This run uses the IHP SG13G2 PDK with a modified .lib file. The gates' delay, capacitance and power values were changed, so the results differ from those of the original IHP SG13G2. The other PDK files (.lef, .gds, wire RC) are unchanged.

File: config.mk
export PLATFORM = ihp-sg13g2
export DESIGN_NAME = overlay_scheduler
export DESIGN_NICKNAME = d
export VERILOG_FILES = /design/src/rtl/overlay_scheduler_pkg.sv /design/src/rtl/overlay_scheduler_rr_next_slot.sv /design/src/rtl/overlay_scheduler.sv
export SDC_FILE = /design/constraint.sdc
export NUM_CORES = 1
export LEC_CHECK = 0
export BUFFER_PORTS_ARGS = -buffer_cell sg13g2_buf_2
export CELL_PAD_IN_SITES_DETAIL_PLACEMENT = 1
export CELL_PAD_IN_SITES_GLOBAL_PLACEMENT = 1
export CORE_ASPECT_RATIO = 1.2
export CORE_MARGIN = 24
export CORE_UTILIZATION = 48
export DETAILED_ROUTE_END_ITERATION = 8
export HOLD_SLACK_MARGIN = 0.1
export LIB_FILES = /design/modified/sg13g2_stdcell_typ_1p20V_25C.lib
export PLACE_DENSITY_LB_ADDON = 0.1
export SKIP_LAST_GASP = 1
export SLEW_MARGIN = 40
export SYNTH_ARGS = -nofsm -noshare
export SYNTH_HDL_FRONTEND = slang
export SYNTH_HIERARCHICAL = 1
export SYNTH_SLANG_ARGS = --single-unit
File: constraint.sdc
create_clock -name clk -period 3.5 [get_ports clk]
set_clock_uncertainty 0.2 [all_clocks]
set_input_delay 0.7 -clock clk [delete_from_list [all_inputs] [get_ports clk]]
set_output_delay 0.7 -clock clk [all_outputs]
set_load 0.02 [all_outputs]
File: src/rtl/overlay_scheduler_pkg.sv
// Shared definitions for the overlay scheduler: FSM states, sprite IDs and
// overlay bit positions within enable_mask.
package overlay_scheduler_pkg;

  typedef enum logic [2:0] {
    WAIT_TICK = 3'd0,
    BG_START  = 3'd1,
    BG_WAIT   = 3'd2,
    OV_START  = 3'd3,
    OV_WAIT   = 3'd4,
    FRAME_END = 3'd5
  } state_e;

  localparam int NUM_OV = 6;

  localparam logic [2:0] SPR_BG     = 3'd0;
  localparam logic [2:0] SPR_HUNGER = 3'd1;
  localparam logic [2:0] SPR_BORED  = 3'd2;
  localparam logic [2:0] SPR_SICK   = 3'd3;
  localparam logic [2:0] SPR_DIRTY  = 3'd4;
  localparam logic [2:0] SPR_DYING  = 3'd5;
  localparam logic [2:0] SPR_ZZZS   = 3'd6;

  localparam int OV_HUNGER = 0;
  localparam int OV_BORED  = 1;
  localparam int OV_SICK   = 2;
  localparam int OV_DIRTY  = 3;
  localparam int OV_DYING  = 4;
  localparam int OV_ZZZS   = 5;

endpackage

File: src/rtl/overlay_scheduler_rr_next_slot.sv
// Round-robin pick: next set bit of mask strictly after cur, wrapping 5->0.
// Returns cur when it is the only set bit (or the mask is empty).
module rr_next_slot
  import overlay_scheduler_pkg::*;
(
  input  logic [NUM_OV-1:0] mask,
  input  logic [2:0]        cur,
  output logic [2:0]        next
);

  logic found;
  int   j;

  always_comb begin
    next  = cur;
    found = 1'b0;
    j     = 0;
    // Offset 6 lands back on cur, covering the single-bit case.
    for (int i = 1; i <= NUM_OV; i++) begin
      j = (int'(cur) + i) % NUM_OV;
      if (!found && mask[j]) begin
        next  = 3'(j);
        found = 1'b1;
      end
    end
  end

endmodule

File: src/rtl/overlay_scheduler.sv
// Per-frame plotter sequencer: background, then one status overlay chosen
// round-robin among the active enables, each held for HOLD_FRAMES frames.
module overlay_scheduler
  import overlay_scheduler_pkg::*;
#(
  parameter int HOLD_FRAMES = 60
) (
  input  logic              clk,
  input  logic              reset,
  input  logic              frame_tick,
  input  logic [NUM_OV-1:0] enable_mask,
  input  logic              plot_done,
  output logic              plot_start,
  output logic [2:0]        sprite_sel,
  output logic              busy,
  output logic              frame_done,
  output logic [7:0]        overrun_count
);

  localparam logic [7:0] HOLD_LAST = 8'(HOLD_FRAMES - 1);

  state_e            state_q, state_d;
  logic [2:0]        cur_slot_q, cur_slot_d;
  logic [7:0]        hold_cnt_q, hold_cnt_d;
  logic [NUM_OV-1:0] mask_q, mask_d;
  logic              pending_q, pending_d;
  logic [7:0]        overrun_q, overrun_d;
  logic              arm_q, arm_d;
  logic [2:0]        next_slot;

  // Both selection points rotate over the same latched mask and slot.
  rr_next_slot u_rr (
    .mask (mask_q),
    .cur  (cur_slot_q),
    .next (next_slot)
  );

  always_comb begin
    state_d    = state_q;
    cur_slot_d = cur_slot_q;
    hold_cnt_d = hold_cnt_q;
    mask_d     = mask_q;
    pending_d  = pending_q;
    overrun_d  = overrun_q;
    arm_d      = 1'b0;
    plot_start = 1'b0;
    sprite_sel = SPR_BG;
    frame_done = 1'b0;
    busy       = (state_q != WAIT_TICK);

    if (frame_tick && state_q != WAIT_TICK) begin
      if (pending_q) begin
        if (overrun_q != 8'hFF) overrun_d = overrun_q + 8'd1;
      end else begin
        pending_d = 1'b1;
      end
    end

    case (state_q)
      WAIT_TICK: begin
        if (frame_tick || pending_q) begin
          pending_d = 1'b0;
          state_d   = BG_START;
        end
      end
      BG_START: begin
        plot_start = 1'b1;
        mask_d     = enable_mask;
        state_d    = BG_WAIT;
      end
      BG_WAIT: begin
        if (plot_done) begin
          if (mask_q == '0) begin
            state_d = FRAME_END;
          end else begin
            if (!mask_q[cur_slot_q]) begin
              cur_slot_d = next_slot;
              hold_cnt_d = 8'd0;
            end
            state_d = OV_START;
          end
        end
      end
      OV_START: begin
        // First cycle presents the new sprite_sel to the ROM mux; the plotter
        // is kicked on the second.
        sprite_sel = 3'(cur_slot_q + 3'd1);
        if (arm_q) begin
          plot_start = 1'b1;
          state_d    = OV_WAIT;
        end else begin
          arm_d = 1'b1;
        end
      end
      OV_WAIT: begin
        sprite_sel = 3'(cur_slot_q + 3'd1);
        if (plot_done) begin
          if (hold_cnt_q == HOLD_LAST) begin
            hold_cnt_d = 8'd0;
            cur_slot_d = next_slot;
          end else begin
            hold_cnt_d = hold_cnt_q + 8'd1;
          end
          state_d = FRAME_END;
        end
      end
      FRAME_END: begin
        frame_done = 1'b1;
        if (pending_q) begin
          pending_d = 1'b0;
          state_d   = BG_START;
        end else begin
          state_d = WAIT_TICK;
        end
      end
      default: state_d = WAIT_TICK;
    endcase
  end

  assign overrun_count = overrun_q;

  always_ff @(posedge clk) begin
    if (reset) begin
      state_q    <= WAIT_TICK;
      cur_slot_q <= 3'd0;
      hold_cnt_q <= 8'd0;
      mask_q     <= '0;
      pending_q  <= 1'b0;
      overrun_q  <= 8'd0;
      arm_q      <= 1'b0;
    end else begin
      state_q    <= state_d;
      cur_slot_q <= cur_slot_d;
      hold_cnt_q <= hold_cnt_d;
      mask_q     <= mask_d;
      pending_q  <= pending_d;
      overrun_q  <= overrun_d;
      arm_q      <= arm_d;
    end
  end

endmodule
File: ihp-sg13g2_excerpts/config.mk
# Some lines of ihp-sg13g2/config.mk
# A value set with ?= is a default, which the design's own settings replace.
export DONT_USE_CELLS += \
sg13g2_lgcp_1 \
sg13g2_sighold \
sg13g2_slgcp_1 \
sg13g2_dfrbp_2
export IO_PLACER_V ?= Metal2
export IO_PLACER_H ?= Metal3
export MIN_ROUTING_LAYER    ?= Metal2
export MAX_ROUTING_LAYER    ?= Metal5
File: ihp-sg13g2_excerpts/tech.lef
# Some lines of ihp-sg13g2/lef/sg13g2_tech.lef
LAYER Metal2
  TYPE ROUTING ;
  DIRECTION VERTICAL ;
  PITCH 0.48 ;
  WIDTH 0.20 ;
END Metal2
LAYER Metal3
  TYPE ROUTING ;
  DIRECTION HORIZONTAL ;
  PITCH 0.42 ;
  WIDTH 0.20 ;
END Metal3
LAYER Metal4
  TYPE ROUTING ;
  DIRECTION VERTICAL ;
  PITCH 0.48 ;
  WIDTH 0.20 ;
END Metal4
LAYER Metal5
  TYPE ROUTING ;
  DIRECTION HORIZONTAL ;
  PITCH 0.42 ;
  WIDTH 0.20 ;
END Metal5
# Some lines of ihp-sg13g2/lef/sg13g2_stdcell.lef
SITE CoreSite
  CLASS CORE ;
  SIZE 0.48 BY 3.78 ;
END CoreSite
File: ihp-sg13g2_excerpts/setRC.tcl
# Some lines of ihp-sg13g2/setRC.tcl
# Resistance in kohm and capacitance in pF, per um of wire. Final timing uses extracted values instead.
set_layer_rc -layer Metal2 -resistance 2.53519E-03 -capacitance 1.69121E-04
set_layer_rc -layer Metal3 -resistance 1.54329E-03 -capacitance 1.82832E-04
set_layer_rc -layer Metal4 -resistance 6.31424E-04 -capacitance 1.66454E-04
set_layer_rc -layer Metal5 -resistance 6.84051E-04 -capacitance 8.57431E-05
set_wire_rc -signal -resistance 2.07259E-03 -capacitance 1.73072E-04
set_wire_rc -clock -resistance 2.48603E-03 -capacitance 1.44812E-04
File: ihp-sg13g2_excerpts/modified/cells.lib
/* Modified .lib (not the original IHP SG13G2 values) */
/* Excerpt of the modified library that the flow read. It holds, for a selection of cell families,
   the type with the most total area after synthesis of the first run. It also covers part of the
   worst setup path after layout of the first run. Some of that path's arcs have their delay table,
   with only the index points near the path's slews and loads. Where several tables fit an arc's
   edges, the slowest sets its delay; tables that set no delay on this path are left out. The other
   tables are samples, cut to their first index points. Other cells, attributes and tables are
   omitted. */
/* /design/modified/sg13g2_stdcell_typ_1p20V_25C.lib (modified) */
library (sg13g2_stdcell_typ_1p20V_25C) {
  delay_model : table_lookup;
  capacitive_load_unit (1,pf);
  leakage_power_unit : "1pW";
  time_unit : "1ns";
  voltage_unit : "1V";
  nom_voltage : 1.2;
  power_lut_template (POWER_7x7ds1) {
    variable_1 : input_transition_time;
    variable_2 : total_output_net_capacitance;
  }
  lu_table_template (TIMING_DELAY_7x7ds1) {
    variable_1 : input_net_transition;
    variable_2 : total_output_net_capacitance;
  }
  power_lut_template (passive_POWER_7x1ds1) {
    variable_1 : input_transition_time;
  }
  cell (sg13g2_a21oi_1) {
    area : 9.072;
    cell_leakage_power : 66.3967;
    pin (Y) {
      direction : "output";
      function : "!((A1*A2)+B1)";
    }
    pin (A1) {
      direction : "input";
      capacitance : 0.00247141;
    }
    pin (A2) {
      direction : "input";
      capacitance : 0.00250058;
    }
    pin (B1) {
      direction : "input";
      capacitance : 0.0023602;
    }
  }
  cell (sg13g2_a221oi_1) {
    area : 14.5152;
    pin (Y) {
      direction : "output";
      function : "!((A1*A2)+(B1*B2)+C1)";
      timing () {
        related_pin : "B2";
        timing_sense : negative_unate;
        timing_type : combinational;
        when : "(A1 * !A2 * B1 * !C1)";
        cell_rise (TIMING_DELAY_7x7ds1) {
          index_1 ("0.0186, 0.0966");
          index_2 ("0.001, 0.0234, 0.039");
          values ( \
            "0.12773, 0.365211, 0.528542", \
            "0.162158, 0.401732, 0.565459" \
          );
        }
      }
    }
    pin (A1) {
      direction : "input";
      capacitance : 0.00243257;
    }
    pin (A2) {
      direction : "input";
      capacitance : 0.00246203;
    }
    pin (B1) {
      direction : "input";
      capacitance : 0.00239811;
    }
    pin (B2) {
      direction : "input";
      capacitance : 0.00247688;
    }
    pin (C1) {
      direction : "input";
      capacitance : 0.00234184;
    }
  }
  cell (sg13g2_and2_1) {
    area : 9.072;
    cell_leakage_power : 126.601;
    pin (X) {
      direction : "output";
      function : "(A*B)";
    }
    pin (A) {
      direction : "input";
      capacitance : 0.00261884;
    }
    pin (B) {
      direction : "input";
      capacitance : 0.0026122;
    }
  }
  cell (sg13g2_and4_1) {
    area : 14.5152;
    pin (X) {
      direction : "output";
      function : "(A*B*C*D)";
      timing () {
        related_pin : "A";
        timing_sense : positive_unate;
        timing_type : combinational;
        cell_rise (TIMING_DELAY_7x7ds1) {
          index_1 ("0.0966, 0.174, 0.3294, 0.6408");
          index_2 ("0.001, 0.0234");
          values ( \
            "0.251755, 0.397973", \
            "0.294744, 0.442566", \
            "0.359646, 0.510993", \
            "0.452506, 0.614997" \
          );
        }
      }
    }
    pin (A) {
      direction : "input";
      capacitance : 0.00244086;
    }
    pin (B) {
      direction : "input";
      capacitance : 0.00257066;
    }
    pin (C) {
      direction : "input";
      capacitance : 0.00256593;
    }
    pin (D) {
      direction : "input";
      capacitance : 0.00257412;
    }
  }
  cell (sg13g2_buf_1) {
    area : 7.2576;
    pin (X) {
      direction : "output";
      function : "A";
      timing () {
        related_pin : "A";
        timing_sense : positive_unate;
        timing_type : combinational;
        cell_rise (TIMING_DELAY_7x7ds1) {
          index_1 ("0.0186, 0.0966, 0.174, 0.3294");
          index_2 ("0.001, 0.0234, 0.039");
          values ( \
            "0.0874736, 0.202954, 0.279648", \
            "0.146035, 0.262641, 0.33946", \
            "0.182667, 0.300571, 0.377244", \
            "0.233918, 0.356759, 0.433287" \
          );
        }
      }
    }
    pin (A) {
      direction : "input";
      capacitance : 0.00233129;
    }
  }
  cell (sg13g2_buf_8) {
    area : 23.5872;
    cell_leakage_power : 477.956;
    pin (X) {
      direction : "output";
      function : "A";
    }
    pin (A) {
      direction : "input";
      capacitance : 0.00882275;
    }
  }
  cell (sg13g2_dfrbpq_1) {
    area : 48.9888;
    cell_leakage_power : 321.625;
    pin (Q) {
      direction : "output";
      function : "IQ";
      timing () {
        related_pin : "CLK";
        timing_sense : non_unate;
        timing_type : rising_edge;
        cell_rise (TIMING_DELAY_7x7ds1) {
          index_1 ("0.0186, 0.0966, 0.174");
          index_2 ("0.001, 0.0234");
          values ( \
            "0.2204, 0.312394", \
            "0.273375, 0.36618", \
            "0.309568, 0.402202" \
          );
        }
      }
    }
    pin (CLK) {
      direction : "input";
      capacitance : 0.00213265;
      internal_power () {
        rise_power (passive_POWER_7x1ds1) {
          index_1 ("0.0186, 0.0966, 0.174");
          values ( \
            "0.0107154, 0.0103407, 0.0103663" \
          );
        }
      }
    }
    pin (D) {
      direction : "input";
      capacitance : 0.00109311;
    }
    pin (RESET_B) {
      direction : "input";
      capacitance : 0.00391673;
    }
    ff (IQ,IQN) {
      clear : "RESET_B'";
      clocked_on : "CLK";
      next_state : "D";
    }
  }
  cell (sg13g2_inv_1) {
    area : 5.4432;
    cell_leakage_power : 61.7431;
    pin (Y) {
      direction : "output";
      function : "!(A)";
    }
    pin (A) {
      direction : "input";
      capacitance : 0.00209324;
    }
  }
  cell (sg13g2_inv_2) {
    area : 7.2576;
    pin (Y) {
      direction : "output";
      function : "!(A)";
      timing () {
        related_pin : "A";
        timing_sense : negative_unate;
        timing_type : combinational;
        cell_fall (TIMING_DELAY_7x7ds1) {
          index_1 ("0.0966, 0.174, 0.3294");
          index_2 ("0.001, 0.0468, 0.078");
          values ( \
            "0.0325072, 0.111387, 0.147288", \
            "0.0408141, 0.14363, 0.185831", \
            "0.0512362, 0.191782, 0.246062" \
          );
        }
      }
    }
    pin (A) {
      direction : "input";
      capacitance : 0.00414266;
    }
  }
  cell (sg13g2_mux2_1) {
    area : 18.144;
    cell_leakage_power : 256.193;
    pin (X) {
      direction : "output";
      function : "(!S*A0)+(S*A1)";
      timing () {
        related_pin : "A1";
        timing_sense : positive_unate;
        timing_type : combinational;
        cell_rise (TIMING_DELAY_7x7ds1) {
          index_1 ("0.0186, 0.0966, 0.174");
          index_2 ("0.001, 0.0234, 0.039");
          values ( \
            "0.0761965, 0.151597, 0.196546", \
            "0.110086, 0.187173, 0.232281", \
            "0.132809, 0.212497, 0.257747" \
          );
        }
      }
      internal_power () {
        related_pin : "S";
        rise_power (POWER_7x7ds1) {
          index_1 ("0.0186, 0.0966");
          index_2 ("0.001, 0.0234, 0.039");
          values ( \
            "0.00880447, 0.00917365, 0.00920032", \
            "0.00871587, 0.00906633, 0.00912298" \
          );
        }
      }
    }
    pin (A0) {
      direction : "input";
      capacitance : 0.0020298;
    }
    pin (A1) {
      direction : "input";
      capacitance : 0.00210577;
    }
    pin (S) {
      direction : "input";
      capacitance : 0.00368673;
    }
  }
  cell (sg13g2_nand2_1) {
    area : 7.2576;
    cell_leakage_power : 46.31;
    pin (Y) {
      direction : "output";
      function : "!(A*B)";
      timing () {
        related_pin : "A";
        timing_sense : negative_unate;
        timing_type : combinational;
        cell_rise (TIMING_DELAY_7x7ds1) {
          index_1 ("0.0186, 0.0966, 0.174");
          index_2 ("0.001, 0.0234");
          values ( \
            "0.0218093, 0.0833859", \
            "0.0419574, 0.124332", \
            "0.0520121, 0.156776" \
          );
        }
      }
    }
    pin (A) {
      direction : "input";
      capacitance : 0.00279935;
    }
    pin (B) {
      direction : "input";
      capacitance : 0.00288878;
    }
  }
  cell (sg13g2_nor2_1) {
    area : 7.2576;
    cell_leakage_power : 73.8019;
    pin (Y) {
      direction : "output";
      function : "!(A+B)";
      internal_power () {
        related_pin : "B";
        rise_power (POWER_7x7ds1) {
          index_1 ("0.0186, 0.0966, 0.174");
          index_2 ("0.001, 0.0234, 0.039");
          values ( \
            "0.00214703, 0.00254861, 0.00255102", \
            "0.00206685, 0.00230515, 0.00233929", \
            "0.00221496, 0.00228389, 0.00230219" \
          );
        }
      }
    }
    pin (A) {
      direction : "input";
      capacitance : 0.00291905;
    }
    pin (B) {
      direction : "input";
      capacitance : 0.0028023;
    }
  }
  cell (sg13g2_nor2b_1) {
    area : 9.072;
    pin (Y) {
      direction : "output";
      function : "!(A+!B_N)";
      timing () {
        related_pin : "B_N";
        timing_sense : positive_unate;
        timing_type : combinational;
        cell_rise (TIMING_DELAY_7x7ds1) {
          index_1 ("0.0186, 0.0966, 0.174");
          index_2 ("0.001, 0.0234, 0.039");
          values ( \
            "0.0877065, 0.247903, 0.357453", \
            "0.128623, 0.289122, 0.399008", \
            "0.154927, 0.315646, 0.425492" \
          );
        }
      }
    }
    pin (A) {
      direction : "input";
      capacitance : 0.00280654;
    }
    pin (B_N) {
      direction : "input";
      capacitance : 0.00217529;
    }
  }
  cell (sg13g2_o21ai_1) {
    area : 9.072;
    cell_leakage_power : 63.32;
    pin (Y) {
      direction : "output";
      function : "!((A1+A2)*B1)";
      timing () {
        related_pin : "A1";
        timing_sense : negative_unate;
        timing_type : combinational;
        cell_rise (TIMING_DELAY_7x7ds1) {
          index_1 ("0.0186, 0.0966, 0.174");
          index_2 ("0.001, 0.0234, 0.039");
          values ( \
            "0.0621626, 0.207973, 0.307815", \
            "0.0886739, 0.23811, 0.338215", \
            "0.105912, 0.263901, 0.364373" \
          );
        }
      }
    }
    pin (A1) {
      direction : "input";
      capacitance : 0.00273096;
    }
    pin (A2) {
      direction : "input";
      capacitance : 0.00270589;
    }
    pin (B1) {
      direction : "input";
      capacitance : 0.0025998;
    }
  }
  cell (sg13g2_or2_1) {
    area : 9.072;
    cell_leakage_power : 88.4691;
    pin (X) {
      direction : "output";
      function : "(A+B)";
      timing () {
        related_pin : "A";
        timing_sense : positive_unate;
        timing_type : combinational;
        cell_rise (TIMING_DELAY_7x7ds1) {
          index_1 ("0.0186, 0.0966");
          index_2 ("0.001, 0.0234, 0.039");
          values ( \
            "0.0749677, 0.162714, 0.220479", \
            "0.124395, 0.212837, 0.270674" \
          );
        }
      }
    }
    pin (A) {
      direction : "input";
      capacitance : 0.00182687;
    }
    pin (B) {
      direction : "input";
      capacitance : 0.00169987;
    }
  }
  cell (sg13g2_tiehi) {
    area : 7.2576;
    cell_leakage_power : 28.4524;
    pin (L_HI) {
      direction : "output";
      function : "1";
    }
  }
  cell (sg13g2_xnor2_1) {
    area : 14.5152;
    cell_leakage_power : 134.389;
    pin (Y) {
      direction : "output";
      function : "!(A^B)";
      timing () {
        related_pin : "A";
        timing_sense : non_unate;
        timing_type : combinational;
        cell_rise (TIMING_DELAY_7x7ds1) {
          index_1 ("0.0186, 0.0966, 0.174");
          index_2 ("0.001, 0.0234, 0.039");
          values ( \
            "0.0946492, 0.324362, 0.480844", \
            "0.142572, 0.380334, 0.537449", \
            "0.172342, 0.428679, 0.587151" \
          );
        }
      }
    }
    pin (A) {
      direction : "input";
      capacitance : 0.00489096;
    }
    pin (B) {
      direction : "input";
      capacitance : 0.00442683;
    }
  }
}
Results with the modified .lib:
# Use of the excerpt's cells after synthesis of the first run
[synth_cells_by_type] cell="dfrbpq_1" count=30 area_um2=1469.7
[synth_cells_by_type] cell="mux2_1" count=19 area_um2=344.7
[synth_cells_by_type] cell="nor2_1" count=35 area_um2=254.0
[synth_cells_by_type] cell="a21oi_1" count=26 area_um2=235.9
[synth_cells_by_type] cell="nand2_1" count=31 area_um2=225.0
[synth_cells_by_type] cell="o21ai_1" count=22 area_um2=199.6
[synth_cells_by_type] cell="nor2b_1" count=18 area_um2=163.3
[synth_cells_by_type] cell="a221oi_1" count=11 area_um2=159.7
[synth_cells_by_type] cell="xnor2_1" count=8 area_um2=116.1
[synth_cells_by_type] cell="buf_8" count=4 area_um2=94.3
[synth_cells_by_type] cell="inv_1" count=13 area_um2=70.8
[synth_cells_by_type] cell="and2_1" count=7 area_um2=63.5
[synth_cells_by_type] cell="or2_1" count=6 area_um2=54.4
[synth_cells_by_type] cell="buf_1" count=3 area_um2=21.8
[synth_cells_by_type] cell="and4_1" count=1 area_um2=14.5
[synth_cells_by_type] cell="inv_2" count=1 area_um2=7.3
[synth_cells_by_type] cell="tiehi" count=1 area_um2=7.3
[synth_cells_by_type] cell="other types (20)" count=79 area_um2=1010.3
[synth_cells_by_type] cell="all cells" count=315 area_um2=4512.1

# Cell delays on the worst setup path of the routed design of the first run
# Loads are pin plus wire capacitance. Wire resistance can move a delay away from a plain table lookup.
[layout_launch] path_kind="register to register" launch_clk_at_ns=0.4240
[layout_arcs] cell="dfrbpq_1" arc="CLK->Q" edge_in_out="rise->rise" wire_delay_in_ns=0.0000 input_transition_ns=0.0616 fanout=3 load_pF=0.0120 cell_delay_ns=0.2950
[layout_arcs] cell="buf_1" arc="A->X" edge_in_out="rise->rise" wire_delay_in_ns=0.0001 input_transition_ns=0.0814 fanout=8 load_pF=0.0356 cell_delay_ns=0.3105
[layout_arcs] cell="buf_1" arc="A->X" edge_in_out="rise->rise" wire_delay_in_ns=0.0007 input_transition_ns=0.2648 fanout=8 load_pF=0.0389 cell_delay_ns=0.4090
[layout_arcs] cell="inv_2" arc="A->Y" edge_in_out="rise->fall" wire_delay_in_ns=0.0004 input_transition_ns=0.2891 fanout=4 load_pF=0.0154 cell_delay_ns=0.0896
[layout_arcs] cell="a221oi_1" arc="B2->Y" edge_in_out="fall->rise" wire_delay_in_ns=0.0001 input_transition_ns=0.0668 fanout=4 load_pF=0.0150 cell_delay_ns=0.2986
[layout_arcs] cell="and4_1" arc="A->X" edge_in_out="rise->rise" wire_delay_in_ns=0.0002 input_transition_ns=0.2947 fanout=3 load_pF=0.0140 cell_delay_ns=0.4322
[layout_arcs] cell="and2_1" arc="A->X" edge_in_out="rise->rise" wire_delay_in_ns=0.0002 input_transition_ns=0.1468 fanout=3 load_pF=0.0122 cell_delay_ns=0.2581
[layout_arcs] cell="nor2b_2" arc="B_N->Y" edge_in_out="rise->rise" wire_delay_in_ns=0.0001 input_transition_ns=0.1108 fanout=2 load_pF=0.0067 cell_delay_ns=0.1684
[layout_arcs] cell="a21o_1" arc="A1->X" edge_in_out="rise->rise" wire_delay_in_ns=0.0001 input_transition_ns=0.0675 fanout=1 load_pF=0.0028 cell_delay_ns=0.1297
[layout_arcs] cell="nor2b_1" arc="B_N->Y" edge_in_out="rise->rise" wire_delay_in_ns=0.0000 input_transition_ns=0.0336 fanout=1 load_pF=0.0038 cell_delay_ns=0.1154
[layout_arcs] cell="mux2_1" arc="A1->X" edge_in_out="rise->rise" wire_delay_in_ns=0.0000 input_transition_ns=0.0961 fanout=1 load_pF=0.0027 cell_delay_ns=0.1157
[layout_path_end] arrival_time_ns=3.0480 required_time_ns=3.5662 setup_slack_ns=0.5181

Results with the modified .lib:
==> qor.txt, run 1 <==
status - complete, no violations
setup tns final - 0 ns
Setup crit end kind - flip-flop
I/O Buffers - 23
maximum vdd drop - 0.00145 V
clock latency on the worst-skew pair - 0.43 ns
minimum clock period - 2.98 ns
Hold Vio Cnt, Final - 0
clock sinks - 30
DRC Markers - 0
Top FF cell, synth - dfrbpq_1
Worst Setup Start Kind - flip-flop
ratio of cells with drive above 1 in the final layout - 0.0951
WL Metal3 - 3.41 mm
Worst-path clk slew - 0.07 ns
mux share of post-synthesis cell area - 0.102
share of the synthesized area in the top cell type - 0.326
Final #Nets - 399
H-tree depth - 3
full die area - 0.0211 mm²
XOR/XNOR Fraction of Synth Area - 0.0354
leakage - 123 nW
Buf/Inv on CP - 3
register bit total from synthesis - 30
final RePlAce weighted congestion - 0.475
R2R Setup Slk - 0.52 ns
WS Path Type - flip-flop to flip-flop
Compound-Gate Fraction of Synth Area - 0.174
fmax - 0.335 GHz
drt initial violations - 170
Simple-Gate Fraction of Synth Area - 0.285
Post-CTS Hold Buffers - 0
Seq/Total Area, Yosys - 0.326
gr ovfl total - 0
routed wire length - 9.63 mm
Setup Fix Bufs, Post-CTS - 0
vias in the first global route - 2483
Critical Path Slowest Stage Cell - and4_1
cell accounting for the most synthesized area - dfrbpq_1
vias per std cell - 6.31
Final Setup Violations - 0
RSZ-0062 raised after global routing - false
setup ws final - 0.518 ns
pins over their slew limit - 0
Place WS - 0.567 ns
synthesis-to-finish area growth - 10.6%
Worst path most repeated cell - buf_1
Final Cycle Share - 0.852
initial core utilization - 0.501
CTS max path bufs - 2
CTS buffer count - 9
largest net degree at the start of global routing - 9
Metal2 wire length - 5.85 mm
per-cell routed wire length - 24.8 µm
pwr/cell area - 184 mW/mm²
Core ar. - 0.00901 mm²
number of tapcells - 0
vias - 2456
worst-margin pin slew - 0.447 ns
commonest cells after routing, fill and taps aside - nor2_1, nand2_1, dfrbpq_1, tiehi, buf_1
total chip power - 0.917 mW
Hold WC Path Type - flip-flop to flip-flop
die width - 137 µm
most common cell after layout, fill and taps aside - nor2_1
Synth Instances - 315
Max FO, Critical Path - 8
cell family with the largest share of critical-path delay - simple AND/OR/NAND/NOR gates
clock root buffer - buf_4
synthesized area - 0.00451 mm²
total track usage - 0.0663
Final ANT Viol Nets - 0
CP required - 3.57 ns
largest cells by area after synthesis - dfrbpq_1, mux2_1, nor2_1
Rows - 27
post-DP HPWL - 7.62 mm
cells resized by post-CTS repair - 0
CP max stage delay - 0.43 ns
die height - 154 µm
ant diodes - 0
largest family of logic cells by synthesized area - simple AND/OR/NAND/NOR gates
routed wl Metal4 - 373 µm
Initial DRT Pass Iterations - 4
CTS tree - done
Syn Area/Cell - 14.3 µm²
initial antenna violation count - 0
WP data arrival - 3.05 ns
yosys warns - 4
max-cap viol count - 0
Worst Hold Margin - 0.236 ns
global-route wire length before repair - 15.9 mm
worst-path cell chain - buf_1 -> buf_1 -> inv_2 -> a221oi_1 -> and4_1 -> and2_1 -> nor2b_2 -> a21o_1 -> nor2b_1 -> mux2_1
I/O pin cnt - 24
Cell variety after synth - 37
max_slew headroom - 0.822
max-fanout violation count - 0
-- kinds of logic (layout without fill, tap and decap cells) --
| kind of cell | after synthesis | count (layout) |
|---|---|---|
| XOR/XNOR | 11 | 11 |
| AND/OR/NAND/NOR | 148 | 148 |
| multiplexers | 22 | 22 |
| buffers and inverters | 28 | 73 |
| AO/OA/AOI/OAI | 75 | 75 |
| other | 1 | 30 |
| flip-flops | 30 | 30 |
-- synth_stat cells, drive strengths merged (8+ instances only) --
cell and n:
nor2 35, nand2 31, dfrbpq 30, a21oi 27
o21ai 22, mux2 19, nor2b 19, nand3 15
buf 14, inv 14, a221oi 11, nor3 11
a22oi 9, xnor2 8
-- metrics by stage --
| step | cell area [µm²] | cells | utilization |
|---|---|---|---|
| floorplan | 4720 | 344 | - |
| global placement | 4840 | 378 | 0.537 |
| detailed placement | 4840 | 378 | 0.537 |
| CTS | 4990 | 389 | 0.554 |
| global route | 4990 | 389 | 0.554 |
| finish | 4990 | 389 | 0.554 |
-- metal layers --
metal	vias to the layer above	share of wire	track usage
Metal1	1268	-	-
Metal2	1125	0.61	0.196
Metal3	63	0.35	0.0810
Metal4	0	0.039	0
Metal5	-	0	0
-- state kept, by name, indices dropped and copies added (netlist names) --
signal,count
state_q,3
pending_q,1
mask_q,6
hold_cnt_q,8
cur_slot_q,3
overrun_count,8
arm_q,1
-- final timing paths --
path                                     from       endpoint  depth (start not counted)
worst min-delay path            hold_cnt_q[5]  hold_cnt_q[5]                          2
worst min register to register  hold_cnt_q[5]  hold_cnt_q[5]                          2
worst max register to register  cur_slot_q[1]  cur_slot_q[1]                         10
worst max-delay path            cur_slot_q[1]  cur_slot_q[1]                         10
-- worst reg2reg max path: cells and delay by family (launching register included) --
kind | cells | stage delay, ns
buf+inv | 3 | 0.81
simple gates | 4 | 0.98
mux | 1 | 0.12
compound gates | 2 | 0.43
flops | 1 | 0.29
-- power by group --
part	internal, mW	switching (mW)
clock network	0.0835	0.0776
registers	0.470	0.0151
logic	0.133	0.138
total	0.686	0.231
-- final cells by class --
type / instances / area, µm²
Sequential cell: 30 / 1470
Clock buffer: 11 / 145
Tie cell: 30 / 218
Inverter: 14 / 78.0
Timing Repair Buffer: 48 / 390
Multi-Input combinational cell: 256 / 2690
Fill cell: 685 / 4020
No activity file was read; power rests on OpenSTA's default activity.
==> run 2, diff against run 1 <==
- BUFFER_PORTS_ARGS: -buffer_cell sg13g2_buf_2 -> -buffer_cell sg13g2_buf_4
Results with the modified .lib:
==> run 2 against run 1 <==
  * First-iteration DRC count shrank 13%
  * Critical path type is now flip-flop to output pin
  * Die area is the same
  * Worst hold slack lost 0.015 ns
  * Register-to-register slack gained 0.07 ns
  * Setup slack gained 0.041 ns
  * Highest routed layer unchanged
  * Sequential power is essentially flat
  * Core utilization grew 1.2 points
  * Fmax grew 1.4%
==> qor.txt, run 2 (synthesized netlist as in run 1, its figures left out) <==
Rows - 27
number of tapcells - 0
RSZ-0062 raised after global routing - false
die height - 154 µm
clock latency on the worst-skew pair - 0.43 ns
clock root buffer - buf_4
Hold Vio Cnt, Final - 0
initial core utilization - 0.501
Worst Setup EP - sprite_sel[1]
Worst Hold Margin - 0.221 ns
Place WS - 0.628 ns
setup tns final - 0 ns
Core ar. - 0.00901 mm²
Max FO, Critical Path - 6
initial antenna violation count - 0
die width - 137 µm
vias - 2352
cells resized by post-CTS repair - 0
cell count along the critical path - 7
CTS buffer count - 9
WS Path Type - flip-flop to output pin
gr ovfl total - 0
cell family with the largest share of critical-path delay - buffers and inverters
pwr/cell area - 180 mW/mm²
CTS max path bufs - 2
Critical R2R Launch - cur_slot_q[0]
Initial DRT Pass Iterations - 4
vias in the first global route - 2403
Worst-path clk slew - 0.06 ns
global-route wire length before repair - 15.0 mm
Final #Nets - 397
Setup crit end kind - output pin
leakage - 123 nW
full die area - 0.0211 mm²
Final ANT Viol Nets - 0
synthesis-to-finish area growth - 13.0%
drt initial violations - 148
setup ws final - 0.559 ns
clock sinks - 30
Buf/Inv on CP - 3
fill cell count - 654
DRC Markers - 0
routed wire length - 9.21 mm
most common cell after layout, fill and taps aside - nor2_1
placed cell count - 376
vias per std cell - 6.08
Critical Path Slowest Stage Cell - dfrbpq_1
largest net degree at the start of global routing - 9
max-cap viol count - 0
Hold WC Path Type - flip-flop to flip-flop
CTS tree - done
CP max stage delay - 0.34 ns
Post-CTS Hold Buffers - 0
max-fanout violation count - 0
final RePlAce weighted congestion - 0.472
Final Cycle Share - 0.840
fmax - 0.340 GHz
Setup Fix Bufs, Post-CTS - 0
r2r endpoint - cur_slot_q[1]
per-cell routed wire length - 23.8 µm
Post-Layout Cell Count - 387
H-tree depth - 3
worst-margin pin slew - 0.393 ns
commonest cells after routing, fill and taps aside - nor2_1, buf_4, nand2_1
worst-path cell chain - buf_1 -> nor2b_1 -> nand2_1 -> inv_1 -> a21oi_1 -> nor2_1 -> buf_4
max_slew headroom - 0.843
ant diodes - 0
R2R Setup Slk - 0.59 ns
maximum vdd drop - 0.00280 V
WP data arrival - 2.04 ns
status - complete, no violations
post-DP HPWL - 7.35 mm
I/O Buffers - 23
minimum clock period - 2.94 ns
pins over their slew limit - 0
I/O pin cnt - 24
Reg2Reg Depth - 11
utilization after layout - 0.566
ratio of cells with drive above 1 in the final layout - 0.0956
Worst Setup Start Kind - flip-flop
CP Launch Point - state_q[2]
total track usage - 0.0628
CP required - 2.60 ns
Final Setup Violations - 0
## run 2: worst min path at each step
stage	slack, ns	startpoint	cells past startpoint	to
global route	0.25	arm_q	1	arm_q
CTS	0.23	hold_cnt_q[5]	2	hold_cnt_q[5]
detailed placement	0.20	arm_q	1	arm_q
finish	0.22	hold_cnt_q[5]	2	hold_cnt_q[5]
floorplan	0.16	arm_q	1	arm_q
global placement	0.19	arm_q	1	arm_q
## run 2: final cells by class
type	instances	area (µm²)	share of cell area
sequential	30	1470	0.288
multi-input combinational	256	2690	0.527
timing repair buffer	46	501	0.0982
clock buffer	11	145	0.0285
inverter	14	78.0	0.0153
tie	30	218	0.0427
## run 2: layer usage
layer	up-vias	routed length (µm)	global-route usage
Metal4	0	263	0
Metal3	39	3270	0.0817
Metal1	1248	-	-
Metal2	1065	5670	0.179
Metal5	-	0	0
## run 2: report_power, final
group          total (mW)  internal (mW)  switching (mW)
clock               0.160         0.0835          0.0760
combinational       0.272          0.138           0.134
sequential          0.487          0.470          0.0167
## run 2: per-stage QoR
| step | instance area (µm²) | power, mW |
|---|---|---|
| 3_3_place_gp | 4960 | 0.761 |
| 4_1_cts | 5100 | 0.925 |
| 5_1_grt | 5100 | 0.972 |
| 3_5_place_dp | 4960 | 0.766 |
| 6_report | 5100 | 0.918 |
| 2_1_floorplan | 4720 | 0.709 |
## run 2: worst min-delay path: stages (launching register included)
cell      delay, ns
dfrbpq_1       0.27
inv_1          0.04
a221oi_1       0.07
==> run 3, diff against run 2 <==
- clock period: 3.5 -> 3 ns (I/O delays scaled with it)
Results with the modified .lib:
==> run 3 against run 2 <==
  * Combinational power up 18%
  * Register-to-register slack worse by 0.35 ns
  * Die area unchanged
  * Global-route usage grew 0.22 points
  * Critical path depth grew 3
  * Final cell count grew 0.52%
  * Sequential power rose by 17%
  * Clock-buffer cell count unchanged
  * Largest cell class unchanged
==> qor.txt, run 3 (synthesized netlist as in run 1, its figures left out) <==
Place WS - 0.205 ns
per-cell routed wire length - 24.4 µm
utilization after layout - 0.572
Critical Path Slowest Stage Cell - and4_1
Final Setup Violations - 0
Max FO, Critical Path - 8
I/O pin cnt - 24
clock latency on the worst-skew pair - 0.42 ns
setup tns final - 0 ns
pwr/cell area - 210 mW/mm²
Worst-path clk slew - 0.07 ns
Sw Share - 0.251
max-cap viol count - 0
worst-path cell chain - buf_2 -> mux2_1 -> nor2_1 -> or3_1 -> and4_1 -> and2_1 -> nor2b_2 -> a21o_1 -> nor2b_1 -> mux2_1
final instance area - 0.00516 mm²
Post-Layout Cell Count - 389
Hold Vio Cnt, Final - 0
part of the power in registers - 0.528
Final #Nets - 399
setup ws final - 0.240 ns
fill cell count - 664
status - complete, no violations
number of tapcells - 0
WS Path Type - flip-flop to flip-flop
die height - 154 µm
initial antenna violation count - 0
global-route wire length before repair - 15.7 mm
Core ar. - 0.00901 mm²
total chip power - 1.08 mW
vias - 2378
Combinational Power Share - 0.298
Worst path most repeated cell - mux2_1
CTS tree - done
vias per std cell - 6.11
fmax - 0.362 GHz
full die area - 0.0211 mm²
H-tree depth - 3
Pint - 0.810 mW
worst-margin pin slew - 0.394 ns
Worst Setup Start Kind - flip-flop
leakage - 121 nW
Setup crit end kind - flip-flop
clock root buffer - buf_4
minimum clock period - 2.76 ns
Worst Hold Margin - 0.212 ns
CTS buffer count - 9
placed cell count - 378
CTS max path bufs - 2
routed wire length - 9.50 mm
post-DP HPWL - 7.61 mm
maximum vdd drop - 0.00154 V
max-fanout violation count - 0
I/O Buffers - 23
max_slew headroom - 0.843
synthesis-to-finish area growth - 14.3%
Post-Place Cell Area - 0.00497 mm²
commonest cells after routing, fill and taps aside - nor2_1, buf_4, nand2_1
drt initial violations - 189
Psw - 0.271 mW
pins over their slew limit - 0
largest net degree at the start of global routing - 9
most common cell after layout, fill and taps aside - nor2_1
clock sinks - 30
initial core utilization - 0.501
vias in the first global route - 2493
Setup Fix Bufs, Post-CTS - 0
Final ANT Viol Nets - 0
RSZ-0062 raised after global routing - false
ratio of cells with drive above 1 in the final layout - 0.116
total track usage - 0.0650
CP required - 3.06 ns
Rows - 27
final RePlAce weighted congestion - 0.477
CP max stage delay - 0.38 ns
die width - 137 µm
ant diodes - 0
Final Cycle Share - 0.920
Clk pwr share - 0.174
Hold WC Path Type - primary input to flip-flop
WP data arrival - 2.82 ns
gr ovfl total - 0
Initial DRT Pass Iterations - 4
DRC Markers - 0
[run 3: critical path: cells and delay by family, from the launching register on]
family / cells / cell delay [ns]
DFF: 1 / 0.37
muxes: 2 / 0.35
AOI/OAI and AO/OA: 1 / 0.14
and+or+nand+nor: 6 / 1.24
buffers and inverters: 1 / 0.31
[run 3: metal layers]
layer	up-vias	routed length, µm	part of all wire	track usage
Metal3	27	3410	0.36	0.0812
Metal4	0	157	0.017	0
Metal5	-	0	0	0
Metal2	1091	5930	0.62	0.190
Metal1	1260	-	-	-
[run 3: final timing paths]
kind                 start       endpoint  slack [ns]  cells after the start
max reg2reg  cur_slot_q[0]  cur_slot_q[1]        0.24                     10
min                  reset  hold_cnt_q[0]        0.21                      2
min reg2reg          arm_q          arm_q        0.21                      1
max          cur_slot_q[0]  cur_slot_q[1]        0.24                     10
[run 3: final cells by class]
cell class                 count  area (µm²)  share of cell area
tie                           30         218              0.0422
timing repair buffer          48         555               0.108
clock buffer                  11         145              0.0281
inverter                      14        78.0              0.0151
sequential                    30        1470               0.286
multi-input combinational    256        2690               0.521
[run 3: timing repair]
| action | CTS | global route |
|---|---|---|
| hold buffers | 0 | 0 |
| endpoints found under the setup margin | 0 | 2 |
| hold endpoints to repair | 0 | 0 |
| resized for setup | 0 | 9 |
[run 3: power groups by stage]
stage	logic, mW	registers [mW]	clock network, mW
after floorplan	0.252	0.575	0
after global placement	0.311	0.579	0
after detailed placement	0.316	0.580	0
after CTS	0.318	0.569	0.193
after global routing	0.356	0.573	0.212
final	0.322	0.571	0.188
